This design was run with a modified .lib file in place of the original IHP SG13G2 PDK's. Gate delays, capacitances and power were changed (see the excerpt below), so these are not the results of the original IHP SG13G2. The PDK's .lef, .gds and wire RC files are unchanged.

==> config.mk <==
export PLATFORM = ihp-sg13g2
export DESIGN_NAME = ps2_keyboard_ctrl
export DESIGN_NICKNAME = d
export VERILOG_FILES = /design/src/rtl/ps2_pkg.sv /design/src/rtl/key_event_fifo.sv /design/src/rtl/ps2_keyboard_ctrl.sv
export SDC_FILE = /design/constraint.sdc
export NUM_CORES = 1
export LEC_CHECK = 0
export BUFFER_PORTS_ARGS = -buffer_cell sg13g2_buf_2
export CAP_MARGIN = 20
export CORE_ASPECT_RATIO = 0.9
export CORE_MARGIN = 20
export CORE_UTILIZATION = 28
export DETAILED_ROUTE_END_ITERATION = 8
export LIB_FILES = /design/modified/sg13g2_stdcell_typ_1p20V_25C.lib
export SLEW_MARGIN = 20
export SYNTH_ARGS = -nofsm -noshare
export SYNTH_HDL_FRONTEND = slang
export SYNTH_SLANG_ARGS = --single-unit
==> constraint.sdc <==
create_clock -name clk_in -period 1.75 [get_ports clk_in]
set_input_delay 0.0875 -clock clk_in [delete_from_list [all_inputs] [get_ports clk_in]]
set_output_delay 0.0875 -clock clk_in [all_outputs]
set_load 0.01 [all_outputs]
==> src/rtl/ps2_pkg.sv <==
`default_nettype none
// ============================================================================
//  Module      : ps2_pkg
//  Description : Shared types and constants for the PS/2 keyboard sequencer:
//                sequencer states, prefix bytes, modifier key codes and the
//                key event record stored in the event FIFO.
//  Revision    : 1.0 - initial release
// ============================================================================
package ps2_pkg;

    typedef enum logic [2:0] {
        ST_IDLE    = 3'd0,
        ST_EXT     = 3'd1,
        ST_BRK     = 3'd2,
        ST_EXT_BRK = 3'd3,
        ST_PAUSE   = 3'd4
    } kbd_state_t;

    // Prefix bytes
    localparam logic [7:0] PS2_EXT   = 8'hE0;
    localparam logic [7:0] PS2_BRK   = 8'hF0;
    localparam logic [7:0] PS2_PAUSE = 8'hE1;

    // Scan codes with special meaning to the sequencer
    localparam logic [7:0] LSHIFT     = 8'h12;
    localparam logic [7:0] RSHIFT     = 8'h59;
    localparam logic [7:0] CTRL       = 8'h14;
    localparam logic [7:0] ALT        = 8'h11;
    localparam logic [7:0] PAUSE_CODE = 8'h77;

    typedef struct packed {
        logic       ext;
        logic       rel;
        logic [7:0] code;
    } key_event_t;

    // Bytes the keyboard sends as command responses rather than key codes
    function automatic logic is_device_response(input logic [7:0] b);
        return (b == 8'h00) || (b == 8'hAA) || (b == 8'hEE) ||
               (b == 8'hFA) || (b == 8'hFE) || (b == 8'hFF);
    endfunction

endpackage
`default_nettype wire

==> src/rtl/key_event_fifo.sv <==
`default_nettype none
// ============================================================================
//  Module      : key_event_fifo
//  Description : First-word-fall-through FIFO of key events. The head entry
//                is visible while empty_out is low. A push into a full FIFO
//                is accepted only when a pop happens in the same cycle.
//  Revision    : 1.0 - initial release
// ============================================================================
module key_event_fifo
    import ps2_pkg::*;
#(
    parameter int DEPTH = 4
) (
    input  logic       clk_in,
    input  logic       rst_in,
    input  logic       push_in,
    input  key_event_t push_data_in,
    input  logic       pop_in,
    output key_event_t head_out,
    output logic       full_out,
    output logic       empty_out
);

    localparam int AW = $clog2(DEPTH);
    localparam int CW = AW + 1;

    key_event_t      mem_q [DEPTH];
    key_event_t      mem_d [DEPTH];
    logic [AW-1:0]   wr_q, wr_d;
    logic [AW-1:0]   rd_q, rd_d;
    logic [CW-1:0]   count_q, count_d;
    logic            do_push;
    logic            do_pop;

    assign full_out  = (count_q == CW'(DEPTH));
    assign empty_out = (count_q == '0);
    assign head_out  = mem_q[rd_q];

    // Pointer, occupancy and storage updates for one push and/or pop
    always_comb begin
        mem_d   = mem_q;
        wr_d    = wr_q;
        rd_d    = rd_q;
        count_d = count_q;
        do_pop  = pop_in && !empty_out;
        do_push = push_in && (!full_out || do_pop);
        if (do_push) begin
            mem_d[wr_q] = push_data_in;
            wr_d        = wr_q + AW'(1);
        end
        if (do_pop) begin
            rd_d = rd_q + AW'(1);
        end
        unique case ({do_push, do_pop})
            2'b10:   count_d = count_q + CW'(1);
            2'b01:   count_d = count_q - CW'(1);
            default: count_d = count_q;
        endcase
    end

    // FIFO state registers
    always_ff @(posedge clk_in or negedge rst_in) begin
        if (!rst_in) begin
            for (int i = 0; i < DEPTH; i++) begin
                mem_q[i] <= '0;
            end
            wr_q    <= '0;
            rd_q    <= '0;
            count_q <= '0;
        end else begin
            mem_q   <= mem_d;
            wr_q    <= wr_d;
            rd_q    <= rd_d;
            count_q <= count_d;
        end
    end

endmodule
`default_nettype wire

==> src/rtl/ps2_keyboard_ctrl.sv <==
`default_nettype none
// ============================================================================
//  Module      : ps2_keyboard_ctrl
//  Description : Folds PS/2 scan-code byte sequences (E0/F0/E1 prefixes) into
//                single key events, tracks modifier levels and queues events
//                for a valid/ready consumer.
//  Revision    : 1.0 - initial release
// ============================================================================
module ps2_keyboard_ctrl
    import ps2_pkg::*;
#(
    parameter int FIFO_DEPTH     = 4,
    parameter int TIMEOUT_CYCLES = 1_000_000,
    parameter int PAUSE_SKIP     = 7
) (
    input  logic       clk_in,
    input  logic       rst_in,
    input  logic [7:0] code_in,
    input  logic       code_valid_in,
    output logic [7:0] key_code_out,
    output logic       key_ext_out,
    output logic       key_release_out,
    output logic       key_valid_out,
    input  logic       key_ready_in,
    output logic       shift_out,
    output logic       ctrl_out,
    output logic       alt_out,
    output logic       overflow_out,
    output logic       timeout_out
);

    localparam int                  TMO_W     = $clog2(TIMEOUT_CYCLES);
    localparam logic [TMO_W-1:0]    TMO_LAST  = TMO_W'(TIMEOUT_CYCLES - 1);
    localparam int                  SKIP_W    = $clog2(PAUSE_SKIP + 1);
    localparam logic [SKIP_W-1:0]   SKIP_LAST = SKIP_W'(PAUSE_SKIP - 1);

    kbd_state_t        state_q, state_d;
    logic [TMO_W-1:0]  tmo_q, tmo_d;
    logic [SKIP_W-1:0] skip_q, skip_d;
    logic              lshift_q, lshift_d;
    logic              rshift_q, rshift_d;
    logic              ctrl_q, ctrl_d;
    logic              alt_q, alt_d;
    logic              overflow_q, overflow_d;
    logic              timeout_q, timeout_d;

    logic              push;
    logic              commit_mod;
    key_event_t        push_ev;
    key_event_t        head;
    logic              fifo_full;
    logic              fifo_empty;
    logic              pop;

    assign key_valid_out   = !fifo_empty;
    assign pop             = key_valid_out && key_ready_in;
    assign key_code_out    = head.code;
    assign key_ext_out     = head.ext;
    assign key_release_out = head.rel;
    assign shift_out       = lshift_q || rshift_q;
    assign ctrl_out        = ctrl_q;
    assign alt_out         = alt_q;
    assign overflow_out    = overflow_q;
    assign timeout_out     = timeout_q;

    // Sequencer: next state, pause skip count, idle timeout and event push
    always_comb begin
        state_d    = state_q;
        tmo_d      = tmo_q;
        skip_d     = skip_q;
        push       = 1'b0;
        commit_mod = 1'b0;
        push_ev    = '0;
        timeout_d  = 1'b0;
        if (code_valid_in) begin
            tmo_d = '0;
            if (state_q == ST_PAUSE) begin
                // Everything inside a pause sequence is absorbed, prefixes too
                skip_d = skip_q + SKIP_W'(1);
                if (skip_q == SKIP_LAST) begin
                    push         = 1'b1;
                    push_ev.ext  = 1'b1;
                    push_ev.code = PAUSE_CODE;
                    skip_d       = '0;
                    state_d      = ST_IDLE;
                end
            end else if (code_in == PS2_EXT) begin
                state_d = ST_EXT;
            end else if (code_in == PS2_PAUSE) begin
                state_d = ST_PAUSE;
                skip_d  = '0;
            end else if (code_in == PS2_BRK) begin
                unique case (state_q)
                    ST_IDLE: state_d = ST_BRK;
                    ST_EXT:  state_d = ST_EXT_BRK;
                    default: state_d = state_q;
                endcase
            end else if (state_q == ST_IDLE) begin
                if (!is_device_response(code_in)) begin
                    push         = 1'b1;
                    commit_mod   = 1'b1;
                    push_ev.code = code_in;
                end
            end else begin
                push         = 1'b1;
                commit_mod   = 1'b1;
                push_ev.ext  = (state_q == ST_EXT) || (state_q == ST_EXT_BRK);
                push_ev.rel  = (state_q == ST_BRK) || (state_q == ST_EXT_BRK);
                push_ev.code = code_in;
                state_d      = ST_IDLE;
            end
        end else if (state_q == ST_IDLE) begin
            tmo_d = '0;
        end else if (tmo_q == TMO_LAST) begin
            // A stalled partial sequence is abandoned
            state_d   = ST_IDLE;
            tmo_d     = '0;
            skip_d    = '0;
            timeout_d = 1'b1;
        end else begin
            tmo_d = tmo_q + TMO_W'(1);
        end
    end

    // Modifier levels follow committed events, whether or not the FIFO keeps them
    always_comb begin
        lshift_d   = lshift_q;
        rshift_d   = rshift_q;
        ctrl_d     = ctrl_q;
        alt_d      = alt_q;
        overflow_d = push && fifo_full && !pop;
        if (commit_mod) begin
            // Extended 12/59 are fake shifts generated around navigation keys
            if (!push_ev.ext && (push_ev.code == LSHIFT)) lshift_d = !push_ev.rel;
            if (!push_ev.ext && (push_ev.code == RSHIFT)) rshift_d = !push_ev.rel;
            if (push_ev.code == CTRL) ctrl_d = !push_ev.rel;
            if (push_ev.code == ALT)  alt_d  = !push_ev.rel;
        end
    end

    // Sequencer, modifier and status-pulse registers
    always_ff @(posedge clk_in or negedge rst_in) begin
        if (!rst_in) begin
            state_q    <= ST_IDLE;
            tmo_q      <= '0;
            skip_q     <= '0;
            lshift_q   <= 1'b0;
            rshift_q   <= 1'b0;
            ctrl_q     <= 1'b0;
            alt_q      <= 1'b0;
            overflow_q <= 1'b0;
            timeout_q  <= 1'b0;
        end else begin
            state_q    <= state_d;
            tmo_q      <= tmo_d;
            skip_q     <= skip_d;
            lshift_q   <= lshift_d;
            rshift_q   <= rshift_d;
            ctrl_q     <= ctrl_d;
            alt_q      <= alt_d;
            overflow_q <= overflow_d;
            timeout_q  <= timeout_d;
        end
    end

    key_event_fifo #(
        .DEPTH (FIFO_DEPTH)
    ) u_fifo (
        .clk_in       (clk_in),
        .rst_in       (rst_in),
        .push_in      (push),
        .push_data_in (push_ev),
        .pop_in       (pop),
        .head_out     (head),
        .full_out     (fifo_full),
        .empty_out    (fifo_empty)
    );

endmodule
`default_nettype wire

==> ihp-sg13g2_excerpts/config.mk <==
# Excerpt of ihp-sg13g2/config.mk
# The design's config.mk overrides what is set with ?=.
export DONT_USE_CELLS += \
sg13g2_lgcp_1 \
sg13g2_sighold \
sg13g2_slgcp_1 \
sg13g2_dfrbp_2
export MIN_ROUTING_LAYER    ?= Metal2
export MAX_ROUTING_LAYER    ?= Metal5
==> ihp-sg13g2_excerpts/tech.lef <==
# Excerpt of ihp-sg13g2/lef/sg13g2_tech.lef
LAYER Metal1
  TYPE ROUTING ;
  DIRECTION HORIZONTAL ;
  PITCH 0.42 ;
  WIDTH 0.16 ;
END Metal1
LAYER Metal2
  TYPE ROUTING ;
  DIRECTION VERTICAL ;
  PITCH 0.48 ;
  WIDTH 0.20 ;
END Metal2
LAYER Metal3
  TYPE ROUTING ;
  DIRECTION HORIZONTAL ;
  PITCH 0.42 ;
  WIDTH 0.20 ;
END Metal3
LAYER Metal4
  TYPE ROUTING ;
  DIRECTION VERTICAL ;
  PITCH 0.48 ;
  WIDTH 0.20 ;
END Metal4
LAYER Metal5
  TYPE ROUTING ;
  DIRECTION HORIZONTAL ;
  PITCH 0.42 ;
  WIDTH 0.20 ;
END Metal5
# Excerpt of ihp-sg13g2/lef/sg13g2_stdcell.lef
SITE CoreSite
  CLASS CORE ;
  SIZE 0.48 BY 3.78 ;
END CoreSite
==> ihp-sg13g2_excerpts/setRC.tcl <==
# Excerpt of ihp-sg13g2/setRC.tcl
# Resistance in kohm and capacitance in pF, per um of wire. Final timing uses extracted values instead.
set_layer_rc -layer Metal2 -resistance 2.53519E-03 -capacitance 1.69121E-04
set_layer_rc -layer Metal3 -resistance 1.54329E-03 -capacitance 1.82832E-04
set_layer_rc -layer Metal4 -resistance 6.31424E-04 -capacitance 1.66454E-04
set_layer_rc -layer Metal5 -resistance 6.84051E-04 -capacitance 8.57431E-05
set_wire_rc -signal -resistance 2.07259E-03 -capacitance 1.73072E-04
set_wire_rc -clock -resistance 2.48603E-03 -capacitance 1.44812E-04
==> ihp-sg13g2_excerpts/modified/cells.lib <==
/* modified .lib (not the original values) */
/* Excerpt of the modified library that the flow read. Cells: for some kinds of gate, the type with
   the most instances after synthesis of run 1. Some cells of the worst setup path after synthesis
   of run 1 are included. Delay tables are given for some arcs of that path, cut to the rows and
   columns near its slews and loads. Of an arc's conditions, only those that set its delay on the
   path are kept. Further tables are examples, with their first few index points only. Everything
   else is left out. */
/* /design/modified/sg13g2_stdcell_typ_1p20V_25C.lib (modified) */
library (sg13g2_stdcell_typ_1p20V_25C) {
  delay_model : table_lookup;
  capacitive_load_unit (1,pf);
  leakage_power_unit : "1pW";
  time_unit : "1ns";
  voltage_unit : "1V";
  input_threshold_pct_fall : 50;
  input_threshold_pct_rise : 50;
  nom_voltage : 1.2;
  output_threshold_pct_fall : 50;
  output_threshold_pct_rise : 50;
  slew_lower_threshold_pct_fall : 20;
  slew_lower_threshold_pct_rise : 20;
  slew_upper_threshold_pct_fall : 80;
  slew_upper_threshold_pct_rise : 80;
  power_lut_template (POWER_7x7ds1) {
    variable_1 : input_transition_time;
    variable_2 : total_output_net_capacitance;
  }
  lu_table_template (TIMING_DELAY_7x7ds1) {
    variable_1 : input_net_transition;
    variable_2 : total_output_net_capacitance;
  }
  power_lut_template (passive_POWER_7x1ds1) {
    variable_1 : input_transition_time;
  }
  cell (sg13g2_a21o_1) {
    area : 12.7008;
    pin (X) {
      direction : "output";
      function : "((A1*A2)+B1)";
      timing () {
        related_pin : "B1";
        timing_sense : positive_unate;
        timing_type : combinational;
        when : "(A1 * !A2)";
        cell_rise (TIMING_DELAY_7x7ds1) {
          index_1 ("0.0966, 0.174, 0.3294");
          index_2 ("0.001, 0.0234, 0.039");
          values ( \
            "0.0652115, 0.116098, 0.148653", \
            "0.08115, 0.133787, 0.166355", \
            "0.10339, 0.159592, 0.192115" \
          );
        }
      }
    }
    pin (A1) {
      direction : "input";
      capacitance : 0.00282628;
      rise_capacitance : 0.00281838;
      fall_capacitance : 0.0028342;
    }
    pin (A2) {
      direction : "input";
      capacitance : 0.00291963;
      rise_capacitance : 0.00296545;
      fall_capacitance : 0.00287381;
    }
    pin (B1) {
      direction : "input";
      capacitance : 0.0027369;
      rise_capacitance : 0.0028038;
      fall_capacitance : 0.00267;
    }
  }
  cell (sg13g2_a21oi_1) {
    area : 9.072;
    cell_leakage_power : 92.7264;
    pin (Y) {
      direction : "output";
      function : "!((A1*A2)+B1)";
    }
    pin (A1) {
      direction : "input";
      capacitance : 0.00313448;
      rise_capacitance : 0.00310536;
      fall_capacitance : 0.0031636;
    }
    pin (A2) {
      direction : "input";
      capacitance : 0.00317147;
      rise_capacitance : 0.00321965;
      fall_capacitance : 0.00312329;
    }
    pin (B1) {
      direction : "input";
      capacitance : 0.00299342;
      rise_capacitance : 0.00306675;
      fall_capacitance : 0.0029201;
    }
  }
  cell (sg13g2_and2_1) {
    area : 9.072;
    cell_leakage_power : 155.499;
    pin (X) {
      direction : "output";
      function : "(A*B)";
      timing () {
        related_pin : "A";
        timing_sense : positive_unate;
        timing_type : combinational;
        cell_rise (TIMING_DELAY_7x7ds1) {
          index_1 ("0.0186, 0.0966, 0.174");
          index_2 ("0.001, 0.0234, 0.039");
          values ( \
            "0.0543639, 0.110767, 0.146604", \
            "0.0807595, 0.137961, 0.173735", \
            "0.098081, 0.15596, 0.191919" \
          );
        }
      }
    }
    pin (A) {
      direction : "input";
      capacitance : 0.0032799;
      rise_capacitance : 0.00328224;
      fall_capacitance : 0.00327755;
    }
    pin (B) {
      direction : "input";
      capacitance : 0.00327159;
      rise_capacitance : 0.00334045;
      fall_capacitance : 0.00320273;
    }
  }
  cell (sg13g2_buf_1) {
    area : 7.2576;
    cell_leakage_power : 115.833;
    pin (X) {
      direction : "output";
      function : "A";
    }
    pin (A) {
      direction : "input";
      capacitance : 0.0026029;
      rise_capacitance : 0.00263664;
      fall_capacitance : 0.00256916;
    }
  }
  cell (sg13g2_buf_8) {
    area : 23.5872;
    pin (X) {
      direction : "output";
      function : "A";
      timing () {
        related_pin : "A";
        timing_sense : positive_unate;
        timing_type : combinational;
        cell_fall (TIMING_DELAY_7x7ds1) {
          index_1 ("0.0186, 0.0966, 0.174");
          index_2 ("0.001, 0.1872");
          values ( \
            "0.0687145, 0.140157", \
            "0.109216, 0.181977", \
            "0.136181, 0.211301" \
          );
        }
      }
    }
    pin (A) {
      direction : "input";
      capacitance : 0.00985065;
      rise_capacitance : 0.0100152;
      fall_capacitance : 0.00968613;
    }
  }
  cell (sg13g2_dfrbpq_1) {
    area : 48.9888;
    cell_leakage_power : 393.097;
    pin (Q) {
      direction : "output";
      function : "IQ";
      timing () {
        related_pin : "CLK";
        timing_sense : non_unate;
        timing_type : rising_edge;
        cell_fall (TIMING_DELAY_7x7ds1) {
          index_1 ("0.0186, 0.0966");
          index_2 ("0.001, 0.0234");
          values ( \
            "0.121885, 0.165203", \
            "0.151596, 0.195014" \
          );
        }
      }
    }
    pin (CLK) {
      direction : "input";
      capacitance : 0.00307434;
      rise_capacitance : 0.00329598;
      fall_capacitance : 0.00281577;
      internal_power () {
        rise_power (passive_POWER_7x1ds1) {
          index_1 ("0.0186, 0.0966, 0.174");
          values ( \
            "0.0082851, 0.00799537, 0.00801517" \
          );
        }
      }
    }
    pin (D) {
      direction : "input";
      capacitance : 0.00157578;
      rise_capacitance : 0.00156458;
      fall_capacitance : 0.00158699;
    }
    pin (RESET_B) {
      direction : "input";
      capacitance : 0.00564619;
      rise_capacitance : 0.00565721;
      fall_capacitance : 0.005637;
    }
    ff (IQ,IQN) {
      clear : "RESET_B'";
      clocked_on : "CLK";
      next_state : "D";
    }
  }
  cell (sg13g2_inv_1) {
    area : 5.4432;
    cell_leakage_power : 59.853;
    pin (Y) {
      direction : "output";
      function : "!(A)";
      timing () {
        related_pin : "A";
        timing_sense : negative_unate;
        timing_type : combinational;
        cell_rise (TIMING_DELAY_7x7ds1) {
          index_1 ("0.0186, 0.0966");
          index_2 ("0.001, 0.0234");
          values ( \
            "0.0121332, 0.0500892", \
            "0.0235017, 0.0751536" \
          );
        }
      }
    }
    pin (A) {
      direction : "input";
      capacitance : 0.00384238;
      rise_capacitance : 0.00391173;
      fall_capacitance : 0.00377305;
    }
  }
  cell (sg13g2_mux2_1) {
    area : 18.144;
    cell_leakage_power : 283.29;
    pin (X) {
      direction : "output";
      function : "(!S*A0)+(S*A1)";
      timing () {
        related_pin : "S";
        timing_sense : negative_unate;
        timing_type : combinational;
        when : "(A0 * !A1)";
        cell_fall (TIMING_DELAY_7x7ds1) {
          index_1 ("0.0186, 0.0966");
          index_2 ("0.001, 0.0234");
          values ( \
            "0.138607, 0.204684", \
            "0.171992, 0.237997" \
          );
        }
      }
      internal_power () {
        related_pin : "S";
        rise_power (POWER_7x7ds1) {
          index_1 ("0.0186, 0.0966");
          index_2 ("0.001, 0.0234, 0.039");
          values ( \
            "0.00635374, 0.00662016, 0.00663941", \
            "0.0062898, 0.00654271, 0.00658359" \
          );
        }
      }
    }
    pin (A0) {
      direction : "input";
      capacitance : 0.00347569;
      rise_capacitance : 0.00352876;
      fall_capacitance : 0.0034226;
    }
    pin (A1) {
      direction : "input";
      capacitance : 0.00360576;
      rise_capacitance : 0.00365862;
      fall_capacitance : 0.0035529;
    }
    pin (S) {
      direction : "input";
      capacitance : 0.00631289;
      rise_capacitance : 0.00637074;
      fall_capacitance : 0.00625504;
    }
  }
  cell (sg13g2_nand2_1) {
    area : 7.2576;
    cell_leakage_power : 93.4324;
    pin (Y) {
      direction : "output";
      function : "!(A*B)";
      timing () {
        related_pin : "A";
        timing_sense : negative_unate;
        timing_type : combinational;
        cell_rise (TIMING_DELAY_7x7ds1) {
          index_1 ("0.0186, 0.0966, 0.174");
          index_2 ("0.001, 0.0234");
          values ( \
            "0.0220365, 0.0842545", \
            "0.0423944, 0.125628", \
            "0.0525539, 0.158409" \
          );
        }
      }
    }
    pin (A) {
      direction : "input";
      capacitance : 0.00271277;
      rise_capacitance : 0.00275198;
      fall_capacitance : 0.00267357;
    }
    pin (B) {
      direction : "input";
      capacitance : 0.00279943;
      rise_capacitance : 0.00291027;
      fall_capacitance : 0.00268859;
    }
  }
  cell (sg13g2_nor2_1) {
    area : 7.2576;
    cell_leakage_power : 103.654;
    pin (Y) {
      direction : "output";
      function : "!(A+B)";
      internal_power () {
        related_pin : "B";
        rise_power (POWER_7x7ds1) {
          index_1 ("0.0186, 0.0966, 0.174");
          index_2 ("0.001, 0.0234");
          values ( \
            "0.00143851, 0.00170757", \
            "0.00138479, 0.00154445", \
            "0.00148402, 0.00153021" \
          );
        }
      }
    }
    pin (A) {
      direction : "input";
      capacitance : 0.00270621;
      rise_capacitance : 0.00268084;
      fall_capacitance : 0.00273157;
    }
    pin (B) {
      direction : "input";
      capacitance : 0.00259796;
      rise_capacitance : 0.00266357;
      fall_capacitance : 0.00253235;
    }
  }
  cell (sg13g2_nor3_2) {
    area : 16.3296;
    pin (Y) {
      direction : "output";
      function : "!(A+B+C)";
      timing () {
        related_pin : "B";
        timing_sense : negative_unate;
        timing_type : combinational;
        cell_rise (TIMING_DELAY_7x7ds1) {
          index_1 ("0.0186, 0.0966, 0.174");
          index_2 ("0.001, 0.0468, 0.078");
          values ( \
            "0.0562868, 0.234374, 0.353781", \
            "0.0776419, 0.259685, 0.379564", \
            "0.0903103, 0.282467, 0.402575" \
          );
        }
      }
    }
    pin (A) {
      direction : "input";
      capacitance : 0.00512612;
      rise_capacitance : 0.00506758;
      fall_capacitance : 0.00518467;
    }
    pin (B) {
      direction : "input";
      capacitance : 0.0051191;
      rise_capacitance : 0.00511763;
      fall_capacitance : 0.00512056;
    }
    pin (C) {
      direction : "input";
      capacitance : 0.00495895;
      rise_capacitance : 0.0051114;
      fall_capacitance : 0.00480648;
    }
  }
  cell (sg13g2_o21ai_1) {
    area : 9.072;
    cell_leakage_power : 119.042;
    pin (Y) {
      direction : "output";
      function : "!((A1+A2)*B1)";
      timing () {
        related_pin : "A1";
        timing_sense : negative_unate;
        timing_type : combinational;
        cell_rise (TIMING_DELAY_7x7ds1) {
          index_1 ("0.0186, 0.0966");
          index_2 ("0.001, 0.0234");
          values ( \
            "0.0608258, 0.203501", \
            "0.086767, 0.232989" \
          );
        }
      }
    }
    pin (A1) {
      direction : "input";
      capacitance : 0.00310183;
      rise_capacitance : 0.00318705;
      fall_capacitance : 0.00301661;
    }
    pin (A2) {
      direction : "input";
      capacitance : 0.00307335;
      rise_capacitance : 0.00324534;
      fall_capacitance : 0.00290137;
    }
    pin (B1) {
      direction : "input";
      capacitance : 0.00295286;
      rise_capacitance : 0.00303565;
      fall_capacitance : 0.00287007;
    }
  }
  cell (sg13g2_or2_1) {
    area : 9.072;
    cell_leakage_power : 98.8097;
    pin (X) {
      direction : "output";
      function : "(A+B)";
      timing () {
        related_pin : "A";
        timing_sense : positive_unate;
        timing_type : combinational;
        cell_fall (TIMING_DELAY_7x7ds1) {
          index_1 ("0.0186, 0.0966");
          index_2 ("0.001, 0.0234, 0.039");
          values ( \
            "0.0686189, 0.116458, 0.143119", \
            "0.0903451, 0.138793, 0.165477" \
          );
        }
      }
    }
    pin (A) {
      direction : "input";
      capacitance : 0.00291312;
      rise_capacitance : 0.00290197;
      fall_capacitance : 0.00292426;
    }
    pin (B) {
      direction : "input";
      capacitance : 0.0027106;
      rise_capacitance : 0.00277177;
      fall_capacitance : 0.00264942;
    }
  }
  cell (sg13g2_xnor2_1) {
    area : 14.5152;
    cell_leakage_power : 167.5;
    pin (Y) {
      direction : "output";
      function : "!(A^B)";
      timing () {
        related_pin : "A";
        timing_sense : non_unate;
        timing_type : combinational;
        cell_rise (TIMING_DELAY_7x7ds1) {
          index_1 ("0.0186, 0.0966, 0.174");
          index_2 ("0.001, 0.0234");
          values ( \
            "0.0587478, 0.201328", \
            "0.0884928, 0.23607", \
            "0.106971, 0.266076" \
          );
        }
      }
    }
    pin (A) {
      direction : "input";
      capacitance : 0.00517205;
      rise_capacitance : 0.00520258;
      fall_capacitance : 0.00514151;
    }
    pin (B) {
      direction : "input";
      capacitance : 0.00468125;
      rise_capacitance : 0.00470084;
      fall_capacitance : 0.00466165;
    }
  }
}
The following results are with the modified .lib, not the original.
; ---- Word-level counts from Yosys, hierarchy flattened
; Cells that the tools add are included.
[totals]
reg_bits = 79
inputBits = 12
out_inout_bits = 16
elab_cells = 144
[op_classes]
addsub = 6
magnitude_cmp = 3
eq_ne = 27
muxes = 49
bitwise = 2
reduce_logical = 33
[op_table]
columns = op, count
row1 = two-way mux 10 bit, 7
row2 = equality test 8 bit (second input constant), 8
row3 = two-way mux 20 bit, 3
row4 = two-way mux 3 bit, 14
row5 = bitwise mux 40 bit, 1
row6 = equality test 8 x 5 -> 1 bit (second input constant), 3
row7 = two-way mux 8 bit, 3
row8 = adder 20 x 1 -> 20 bit (second input constant), 1
row9 = binary-select mux 10 bit (select 2 bit), 1
row10 = demux 10 bit (select 2 bit), 1
row11 = equality test 20 bit (second input constant), 1
row12 = two-way mux 1 bit, 15
row13 = one-hot mux 3 bit (2 select lines), 2
row14 = equality test 3 bit (second input constant), 3
row15 = logical OR 1 bit, 9
row16 = equality test 8 x 7 -> 1 bit (second input constant), 1
row17 = logical AND 1 bit, 8
row18 = zero test 8 bit, 1
row19 = AND reduction 2 bit, 4
row20 = two-way mux 7 bit, 1
row21 = inequality test 7 x 5 -> 1 bit (second input constant), 1
row22 = adder 3 x 1 -> 3 bit (second input constant), 2
row23 = equality test 3 x 2 -> 1 bit (second input constant), 2
row24 = greater-or-equal comparator 3 bit (second input constant), 2
row25 = 18 further kinds, 26

; ---- Logic depth before layout (Yosys ltp)
; Gate-level depths: netlist of run 1.
[depth]
word_depth = 16
mapped_depth = 11
ltp_nobuf = 7

; ---- By module
; From an unflattened synthesis of run 1, not the netlist that was laid out.
[unflattened]
cells_unflattened = 365
area_unflattened_um2 = 7361.0
[modules_own_cells]
columns = module, n_inst, cells_each, area_per_inst_um2, seq_area_each_um2
row1 = key_event_fifo, 1, 144, 3968.1, 2302.5
row2 = ps2_keyboard_ctrl, 1, 221, 3392.9, 1567.6

; ---- Worst setup path after synthesis of run 1
; No wires, ideal clock.
[synth_timing]
path_kind = register to register
startpoint = register state_q[1]
endpoint = register u_fifo.mem_q[33] in the netlist's numbering
setup_time_ns = 0.097
t_arrival_ns = 1.322
required_time_ns = 1.653
slack_ns = 0.332
stages_incl_launch_ff = 11
path_buffers = 4
synth_period_minus_slack_ns = 1.418
path_cell_list = dfrbpq_1 > buf_8 > or2_1 > buf_4 > nor3_2 > a21o_1 > a22oi_1 > buf_8 > nor4_2 > buf_8 > mux2_1
[synth_via]
elab_chain_len = 8
word_cells_on_any_way = 16
cone_classes = eq/ne (1) / mux (13) / reduce/logical (2)
[synth_lines]
columns = item, line
row1 = from (decl), ps2_keyboard_ctrl.sv:37  ; kbd_state_t state_q, state_d;
row2 = from (signal assigned), ps2_keyboard_ctrl.sv:154  ; state_q <= state_d;
row3 = zero test 3 bit, ps2_keyboard_ctrl.sv:98  ; end else if (state_q == ST_IDLE) begin
row4 = two-way mux 8 bit or two-way mux 1 bit (tied branches), ps2_keyboard_ctrl.sv:98
row5 = two-way mux 10 bit or two-way mux 1 bit (tied branches), ps2_keyboard_ctrl.sv:92  ; end else if (code_in == PS2_BRK) begin
row6 = two-way mux 10 bit or two-way mux 1 bit (tied branches), ps2_keyboard_ctrl.sv:89  ; end else if (code_in == PS2_PAUSE) begin
row7 = two-way mux 10 bit or two-way mux 1 bit (tied branches), ps2_keyboard_ctrl.sv:87  ; end else if (code_in == PS2_EXT) begin
row8 = two-way mux 8 bit or two-way mux 1 bit (tied branches), ps2_keyboard_ctrl.sv:77  ; if (state_q == ST_PAUSE) begin
row9 = two-way mux 10 bit or two-way mux 1 bit (tied branches), ps2_keyboard_ctrl.sv:75  ; if (code_valid_in) begin
row10 = bitwise mux 40 bit or logical AND 1 bit (tied branches), "key_event_fifo.sv:48, key_event_fifo.sv:46"
row11 = to (signal assigned), key_event_fifo.sv:71  ; mem_q <= mem_d;
row12 = to (decl), key_event_fifo.sv:27  ; key_event_t mem_q [DEPTH];
; Parallel ways exist; a longest one is shown, timed or not.
; A chain may end at the register's enable or synchronous reset.

; ---- Worst setup path after layout of run 1
[layout_timing]
startpoint = register skip_q[0]
endpoint = register u_fifo.mem_q[2] in the netlist's numbering
[layout_via]
elab_chain_len = 5
word_cells_on_any_way = 9
cone_classes = eq/ne (1) / mux (7) / reduce/logical (1)
[layout_lines]
columns = item, line
row1 = from (decl), ps2_keyboard_ctrl.sv:39  ; logic [SKIP_W-1:0] skip_q, skip_d;
row2 = from (signal assigned), ps2_keyboard_ctrl.sv:156  ; skip_q <= skip_d;
row3 = equality test 3 bit (*), ps2_keyboard_ctrl.sv:80  ; if (skip_q == SKIP_LAST) begin
row4 = two-way mux 7 bit or two-way mux 1 bit (tied branches), ps2_keyboard_ctrl.sv:80
row5 = two-way mux 8 bit or two-way mux 1 bit (tied branches), ps2_keyboard_ctrl.sv:77
row6 = two-way mux 10 bit or two-way mux 1 bit (tied branches), ps2_keyboard_ctrl.sv:75
row7 = bitwise mux 40 bit or logical AND 1 bit (tied branches), "key_event_fifo.sv:48, key_event_fifo.sv:46"
; Mark *: on every way between the ends. The rest lies on a longest branch, timed or not.

; ---- Cells and area after synthesis of run 1, for the excerpt's cell types
[synth_cells_by_type]
columns = lib_cell, count, area_um2
row1 = dfrbpq_1, 79, 3870.1
row2 = nor2_1, 48, 348.4
row3 = mux2_1, 27, 489.9
row4 = nand2_1, 25, 181.4
row5 = a21oi_1, 24, 217.7
row6 = o21ai_1, 20, 181.4
row7 = inv_1, 20, 108.9
row8 = xnor2_1, 14, 203.2
row9 = buf_1, 11, 79.8
row10 = and2_1, 8, 72.6
row11 = or2_1, 6, 54.4
row12 = buf_8, 4, 94.3
row13 = a21o_1, 4, 50.8
row14 = nor3_2, 2, 32.7
row15 = types not in the excerpt (20), 109, 1485.8
row16 = all cells, 401, 7471.5

; ---- Worst setup path after synthesis of run 1, arc by arc
; No wires, ideal clock.
[synth_path_start]
path_kind = register to register
launch_clk_at_ns = 0.0000
[synth_arcs]
columns = lib_cell, arc, edges, input_transition_ns, fanout, load_cap_pF, arc_delay_ns
row1 = dfrbpq_1, CLK->Q, rise->fall, 0.0000, 1, 0.0097, 0.1316
row2 = buf_8, A->X, fall->fall, 0.0311, 7, 0.0199, 0.0825
row3 = or2_1, A->X, fall->fall, 0.0256, 1, 0.0041, 0.0772
row4 = buf_4, A->X, fall->fall, 0.0234, 5, 0.0161, 0.0820
row5 = nor3_2, B->Y, fall->rise, 0.0300, 4, 0.0123, 0.1034
row6 = a21o_1, B1->X, rise->rise, 0.1074, 1, 0.0033, 0.0727
row7 = a22oi_1, B1->Y, rise->fall, 0.0226, 4, 0.0176, 0.0826
row8 = buf_8, A->X, fall->fall, 0.0938, 10, 0.0365, 0.1216
row9 = nor4_2, C->Y, fall->rise, 0.0343, 5, 0.0313, 0.2421
row10 = buf_8, A->X, rise->rise, 0.2776, 10, 0.0403, 0.1729
row11 = mux2_1, S->X, rise->fall, 0.0485, 1, 0.0016, 0.1531
[synth_capture]
t_arrival_ns = 1.3217
required_time_ns = 1.6534
slack_ns = 0.3317

The following results are with the modified .lib, not the original.
==> results of run 1 <==
## worst reg2reg max path: cells and delay by family, from the launching register on
kind / cells / stage delay [ns]
muxes: 1 / 0.21
AOI/OAI and AO/OA: 2 / 0.21
and+or+nand+nor: 3 / 0.59
buffers and inverters: 1 / 0.26
DFF: 1 / 0.16
## sequential cells by signal (all words and copies together), names as in the netlist
name            cells
state_q             3
overflow_out        1
skip_q              3
u_fifo.rd_q         2
timeout_out         1
lshift_q            1
u_fifo.count_q      3
ctrl_out            1
alt_out             1
rshift_q            1
tmo_q              20
u_fifo.mem_q       40
u_fifo.wr_q         2
## report_power, final
part | switching [mW] | internal, mW
sequential | 0.225 | 2.30
combinational | 0.547 | 0.516
clock | 0.623 | 1.10
## per-stage QoR
stage	setup slack (ns)	power, mW
floorplan	0.332	3.26
CTS	0.247	5.36
detailed placement	0.194	3.63
global route	0.112	5.58
finish	0.249	5.31
global placement	0.312	3.59
## cells in the mapped netlist
| cell type | count |
|---|---|
| dfrbpq_1 | 79 |
| nor2_1 | 48 |
| mux2_1 | 27 |
| nand2_1 | 25 |
| a21oi_1 | 24 |
| inv_1 | 20 |
| o21ai_1 | 20 |
| xnor2_1 | 14 |
| nand3_1 | 13 |
| nor4_1 | 13 |
| buf_1 | 11 |
| mux4_1 | 10 |
| xor2_1 | 10 |
| and2_1 | 8 |
| buf_2 | 8 |
| nand4_1 | 8 |
| nor3_1 | 8 |
| nand2b_1 | 7 |
| nor2b_1 | 7 |
| or2_1 | 6 |
| a21o_1 | 4 |
| a22oi_1 | 4 |
| buf_4 | 4 |
| buf_8 | 4 |
| nand3b_1 | 4 |
| and3_1 | 3 |
| and4_1 | 3 |
| nor3_2 | 2 |
| or4_1 | 2 |
| a21oi_2 | 1 |
| a221oi_1 | 1 |
| nand2b_2 | 1 |
| nor4_2 | 1 |
| or3_1 | 1 |
## per-layer routing
layer   vias up  routed length, um
Metal1     1574                  -
Metal2     1427               6110
Metal3       56               6150
Metal4        2                188
Metal5        -                  1
## path summary, 6_finish.rpt
kind / startpoint / end / slack (ns)
hold reg to reg: ctrl_out / ctrl_out / 0.24
setup reg to reg: skip_q[0] / u_fifo.mem_q[2] / 0.25
hold / removal: code_in[2] / ctrl_out / 0.02
setup / recovery: skip_q[0] / u_fifo.mem_q[2] / 0.25
min in group asynchronous: rst_in / u_fifo.mem_q[37] / 0.36
max in group asynchronous: rst_in / tmo_q[11] / 0.79
## layout make-up
| class | count | area share |
|---|---|---|
| Inverter | 20 | 0.0129 |
| Timing Repair Buffer | 65 | 0.0639 |
| Multi-Input combinational cell | 275 | 0.377 |
| Sequential cell | 79 | 0.457 |
| Clock buffer | 18 | 0.0896 |
## cell families after synthesis
| group | after synthesis | synth area share |
|---|---|---|
| simple gates | 160 | 0.194 |
| flops | 79 | 0.518 |
| compound gates | 54 | 0.0699 |
| buf+inv | 47 | 0.0554 |
| mux | 37 | 0.117 |
| xor+xnor | 24 | 0.0466 |
==> qor.csv, run 1 <==
stage;metric;value;unit
layout;fin cells;457;
layout;fraction of layout cells with a size suffix above 1;0.112;
synthesis;Syn Inst Count;401;
detailed_routing;Post-DRT Antenna Nets;0;
layout;Fillers;1670;
sta;Slew HR;0.782;
die;Ports;28;
global_route;largest net degree at the start of global routing;17;
power_and_ir_drop;Power Density;628;nW/um^2
detailed_routing;First-pass DRT Iterations;4;
setup_path;crit path DAT;1.76;ns
global_route;GRT Util Overall;0.0415;
sta;final worst-path cycle share;0.858;
layout;number of diodes;0;
sta;Fin Hold WS;0.0211;ns
global_route;total grt overflow;0;
clock_tree;CTS tree;built;
place;IO Port Bufs;27;
place;dpl cells;437;
clock_tree;clk slew on worst S/H paths;0.03;ns
detailed_routing;Vias;3059;
worst_hold_path;Hold Crit Depth;3;
detailed_routing;Detailed Route WL;12.5;mm
synthesis;YS warnings;1;
sta;min cycle time layout;1.50;ns
setup_path;Critical Path Fanout Max;8;
sta;TNS Setup;0;ns
sta;worst slew pin tran;0.547;ns
die;die height;195;um
synthesis;Seq/Total Area, Yosys;0.518;
setup_path;crit path max-delay cell type;nor4_1;
layout;most common cell after layout, fill and taps aside;dfrbpq_1;
sta;Final Max Slew Viols;0;
place;dpl cell area;7670;sq um
synthesis;post-synthesis cell type count;34;
die;Starting Density;0.288;
layout;most frequent cells in the layout;79 x dfrbpq_1, 48 x nor2_1, 35 x buf_1;
clock_tree;CTS buffer count;17;
setup_path;CP Capture Type;flip-flop;
synthesis;flop and latch count out of synthesis;79;
sta;unrepaired setup endpoints after global routing;false;
global_route;routing usage on Metal2;0.0954;
clock_tree;CTS root buf;buf_8;
detailed_routing;Remaining DRCs;0;
synthesis;top cells by area, synth;dfrbpq_1 52%, mux2_1 6.6%, mux4_1 5.1%;
synthesis;Synth area leader;dfrbpq_1;
synthesis;mapped cell area;7470;sq um
clock_tree;Clock Latency Late Sink;0.36;ns
global_route;GR Util Metal4;0;
die;core area;26000;sq um
setup_path;Worst EP required;2.01;ns
synthesis;share of the synthesized area in the top cell type;0.518;
die;Die W;212;um
detailed_routing;DRT iter0 DRCs;139;
layout;Final #Nets;470;
power_and_ir_drop;Lkg Pwr;921;nW
sta;final hold violation count;0;
synthesis;synthesized net count;413;
global_route;busiest grt layer;Metal2;
clock_tree;CTS HTree Levels;4;
place;Detail Placement HPWL;9.58;mm
power_and_ir_drop;VDD IR-drop max;5.38;mV
layout;Register Area;3870;sq um
die;Die ar.;41400;sq um
detailed_routing;vias per cell;6.69;
status;status;finished, violations left;
global_route;via count of the first global-routing pass;3109;
setup_path;R2R cell count;7;
setup_path;CP Class;reg -> reg;
worst_hold_path;type of the most critical hold path;in -> reg;
run;maxcap violations;0;
clock_tree;CTS Hold Bufs;2;
sta;Final Skew;0.0251;ns
layout;Multi-input gate area;3190;sq um
clock_tree;CTS Sinks;79;
setup_path;cell family with most CP delay;simple AND/OR/NAND/NOR gates;
sta;fmax;0.666;GHz
layout;post-route cell area;8470;sq um
global_route;initial antenna violation count;0;
die;row count;40;
clock_tree;# Post-CTS Setup Buffers;0;
clock_tree;# resized after CTS;0;
detailed_routing;detailed-route wire length per cell;27.2;um
synthesis;Syn Area/Cell;18.6;sq um
sta;final setup fails;0;
place;Final Wtd Congestion;0.497;
sta;max-fanout violation count;1;
global_route;first-pass GRT wire length;19.8;mm
setup_path;worst-path cell chain;nand3b_1, nor3_2, a21o_1, a22oi_1, nor4_1, buf_1, mux2_1;
setup_path;Crit path largest cell delay;0.27;ns
setup_path;CP Buf/Inv Count;1;
layout;Final Util;0.326;
status;failing checks;max-fanout violations;
clock_tree;Max Buffers Root-to-Sink;2;
setup_path;Critical Path Start Type;flip-flop;
setup_path;cell count along the critical path;7;
global_route;GRT Metal3 Usage;0.0726;
die;tap cells;0;
layout;synthesis-to-layout area growth;13.3;%
Power figures use the tool's default switching activity.
==> run 2, diff against run 1 <==
Settings changed: REMOVE_ABC_BUFFERS set to 1, SLEW_MARGIN 20 to unset.
The following results are with the modified .lib, not the original.
==> run 2 against run 1 <==
Against the previous run:
- via count fell by 1.2%
- the run still ends with max-fanout violations unresolved
- register-to-register slack barely moved
- hold slack improved by 0.011 ns
- routed wire length rose by 4.9%
==> qor.csv, run 2 (synthesized netlist as in run 1, its figures left out) <==
stage;metric;value;unit
detailed_routing;vias per cell;6.63;
global_route;initial antenna violation count;0;
setup_path;Critical Path Fanout Max;8;
clock_tree;CTS Sinks;79;
setup_path;Reg2Reg Launch Point;state_q[1];
setup_path;worst r2r dst;u_fifo.mem_q[17];
detailed_routing;Detailed Route WL;13.1;mm
die;Ports;28;
power_and_ir_drop;Lkg Pwr;922;nW
power_and_ir_drop;Int Pwr;3.92;mW
die;Die W;212;um
global_route;total grt overflow;0;
global_route;GRT Metal3 Usage;0.0659;
sta;final setup fails;0;
die;core area;26000;sq um
clock_tree;CTS root buf;buf_8;
worst_hold_path;Hold Crit Depth;3;
layout;post-route cell area;8480;sq um
power_and_ir_drop;Power Density;629;nW/um^2
sta;Setup WS post-layout;0.248;ns
setup_path;crit path DAT;1.75;ns
status;status;finished, violations left;
die;Starting Density;0.288;
layout;most frequent cells in the layout;79 x dfrbpq_1, 48 x nor2_1, 31 x buf_2, 31 x buf_1, 27 x mux2_1;
clock_tree;CTS buffer count;17;
global_route;GRT Util Overall;0.0438;
sta;fmax;0.666;GHz
global_route;routing usage on Metal2;0.115;
global_route;GR Util Metal4;0;
detailed_routing;Post-DRT Antenna Nets;0;
clock_tree;Clock Latency Late Sink;0.34;ns
global_route;via count of the first global-routing pass;3144;
detailed_routing;First-pass DRT Iterations;4;
place;IO Port Bufs;27;
sta;max-fanout violation count;1;
clock_tree;# Post-CTS Setup Buffers;0;
power_and_ir_drop;Gate power share;0.202;
sta;worst slew pin tran;0.436;ns
power_and_ir_drop;sequential share of power;0.473;
detailed_routing;Remaining DRCs;0;
layout;biggest regs;u_fifo.mem_q (40), tmo_q (20);
clock_tree;# resized after CTS;0;
sta;Fin Hold WS;0.0317;ns
setup_path;Worst EP required;2.00;ns
power_and_ir_drop;clock share of power;0.325;
sta;Final Max Slew Viols;0;
sta;unrepaired setup endpoints after global routing;false;
run;maxcap violations;0;
power_and_ir_drop;VDD IR-drop max;6.20;mV
global_route;busiest grt layer;Metal2;
place;setup slack at placement;0.234;ns
clock_tree;CTS tree;built;
layout;max reg flops;40;
setup_path;Critical Path Start Type;flip-flop;
worst_hold_path;Min-Delay Endpoint;ctrl_out;
layout;synthesis-to-layout area growth;13.5;%
detailed_routing;DRT iter0 DRCs;171;
die;Die ar.;41400;sq um
clock_tree;CTS HTree Levels;4;
sta;final hold violation count;0;
die;row count;40;
clock_tree;clk slew on worst S/H paths;0.03;ns
layout;Final Util;0.326;
global_route;first-pass GRT wire length;20.7;mm
die;die height;195;um
sta;final worst-path cycle share;0.859;
die;tap cells;0;
sta;min cycle time layout;1.50;ns
status;failing checks;max-fanout violations;
place;Final Wtd Congestion;0.468;
layout;most common cell after layout, fill and taps aside;dfrbpq_1;
clock_tree;CTS Hold Bufs;2;
global_route;largest net degree at the start of global routing;17;
place;Detail Placement HPWL;9.77;mm
layout;Final #Nets;469;
power_and_ir_drop;net switching power;1.41;mW
power_and_ir_drop;Net Sw Frac;0.265;
detailed_routing;Vias;3021;
layout;fraction of layout cells with a size suffix above 1;0.118;
setup_path;R2R cell count;7;
setup_path;CP Capture Type;flip-flop;
place;dpl cell area;7690;sq um
clock_tree;Max Buffers Root-to-Sink;2;
setup_path;CP Class;reg -> reg;
worst_hold_path;type of the most critical hold path;in -> reg;
sta;Final Skew;0.00369;ns
worst_hold_path;HP Start;code_in[2];
sta;Slew HR;0.826;
layout;number of diodes;0;
detailed_routing;detailed-route wire length per cell;28.6;um
setup_path;Worst Setup SP;state_q[1];
setup_path;R2R setup slack;0.25;ns
layout;Reg with most FFs;u_fifo.mem_q;
[run 2: final cells by class]
cell class	instances	area, sq um
fillers	1659	17500
flip-flops and latches	79	3870
multi-input cells	275	3190
clock buffers	18	758
repair buffers	64	553
inverters	20	109
[run 2: routing by layer]
metal   vias to the layer above  wire length (um)
Metal5                        -                 0
Metal4                        0               427
Metal3                       86              5460
Metal2                     1366              7170
Metal1                     1569                 -
[run 2: worst max-delay path by stage]
stage | end | slack (ns) | depth (start not counted)
final | u_fifo.mem_q[17] | 0.25 | 7
after detailed placement | u_fifo.mem_q[23] | 0.23 | 9
after floorplan | u_fifo.mem_q[22] | -0.07 | 6
after global routing | u_fifo.mem_q[28] | 0.11 | 7
after CTS | u_fifo.mem_q[17] | 0.25 | 7
after global placement | u_fifo.mem_q[29] | 0.28 | 9
[run 2: power groups by stage]
stage,sequential [mW],clock (mW),combinational [mW]
final,2.52,1.73,1.08
after global routing,2.56,1.83,1.20
after CTS,2.52,1.76,1.11
after detailed placement,2.54,0,1.10
after global placement,2.52,0,1.07
after floorplan,2.53,0,0.666
[run 2: metrics by stage]
stage | instances | setup TNS (ns) | power, mW
after global routing | 456 | 0 | 5.59
after global placement | 436 | 0 | 3.60
after detailed placement | 436 | 0 | 3.64
after floorplan | 374 | -0.862 | 3.20
final | 456 | 0 | 5.33
after CTS | 456 | 0 | 5.40
[run 2: worst max-delay path, stage by stage, from the launching register on]
cell and delay [ns]:
dfrbpq_1 0.19, nor2_1 0.09, a21oi_2 0.13, and3_1 0.12, a22oi_1 0.12, nor4_1 0.37, buf_8 0.21, mux2_1 0.17
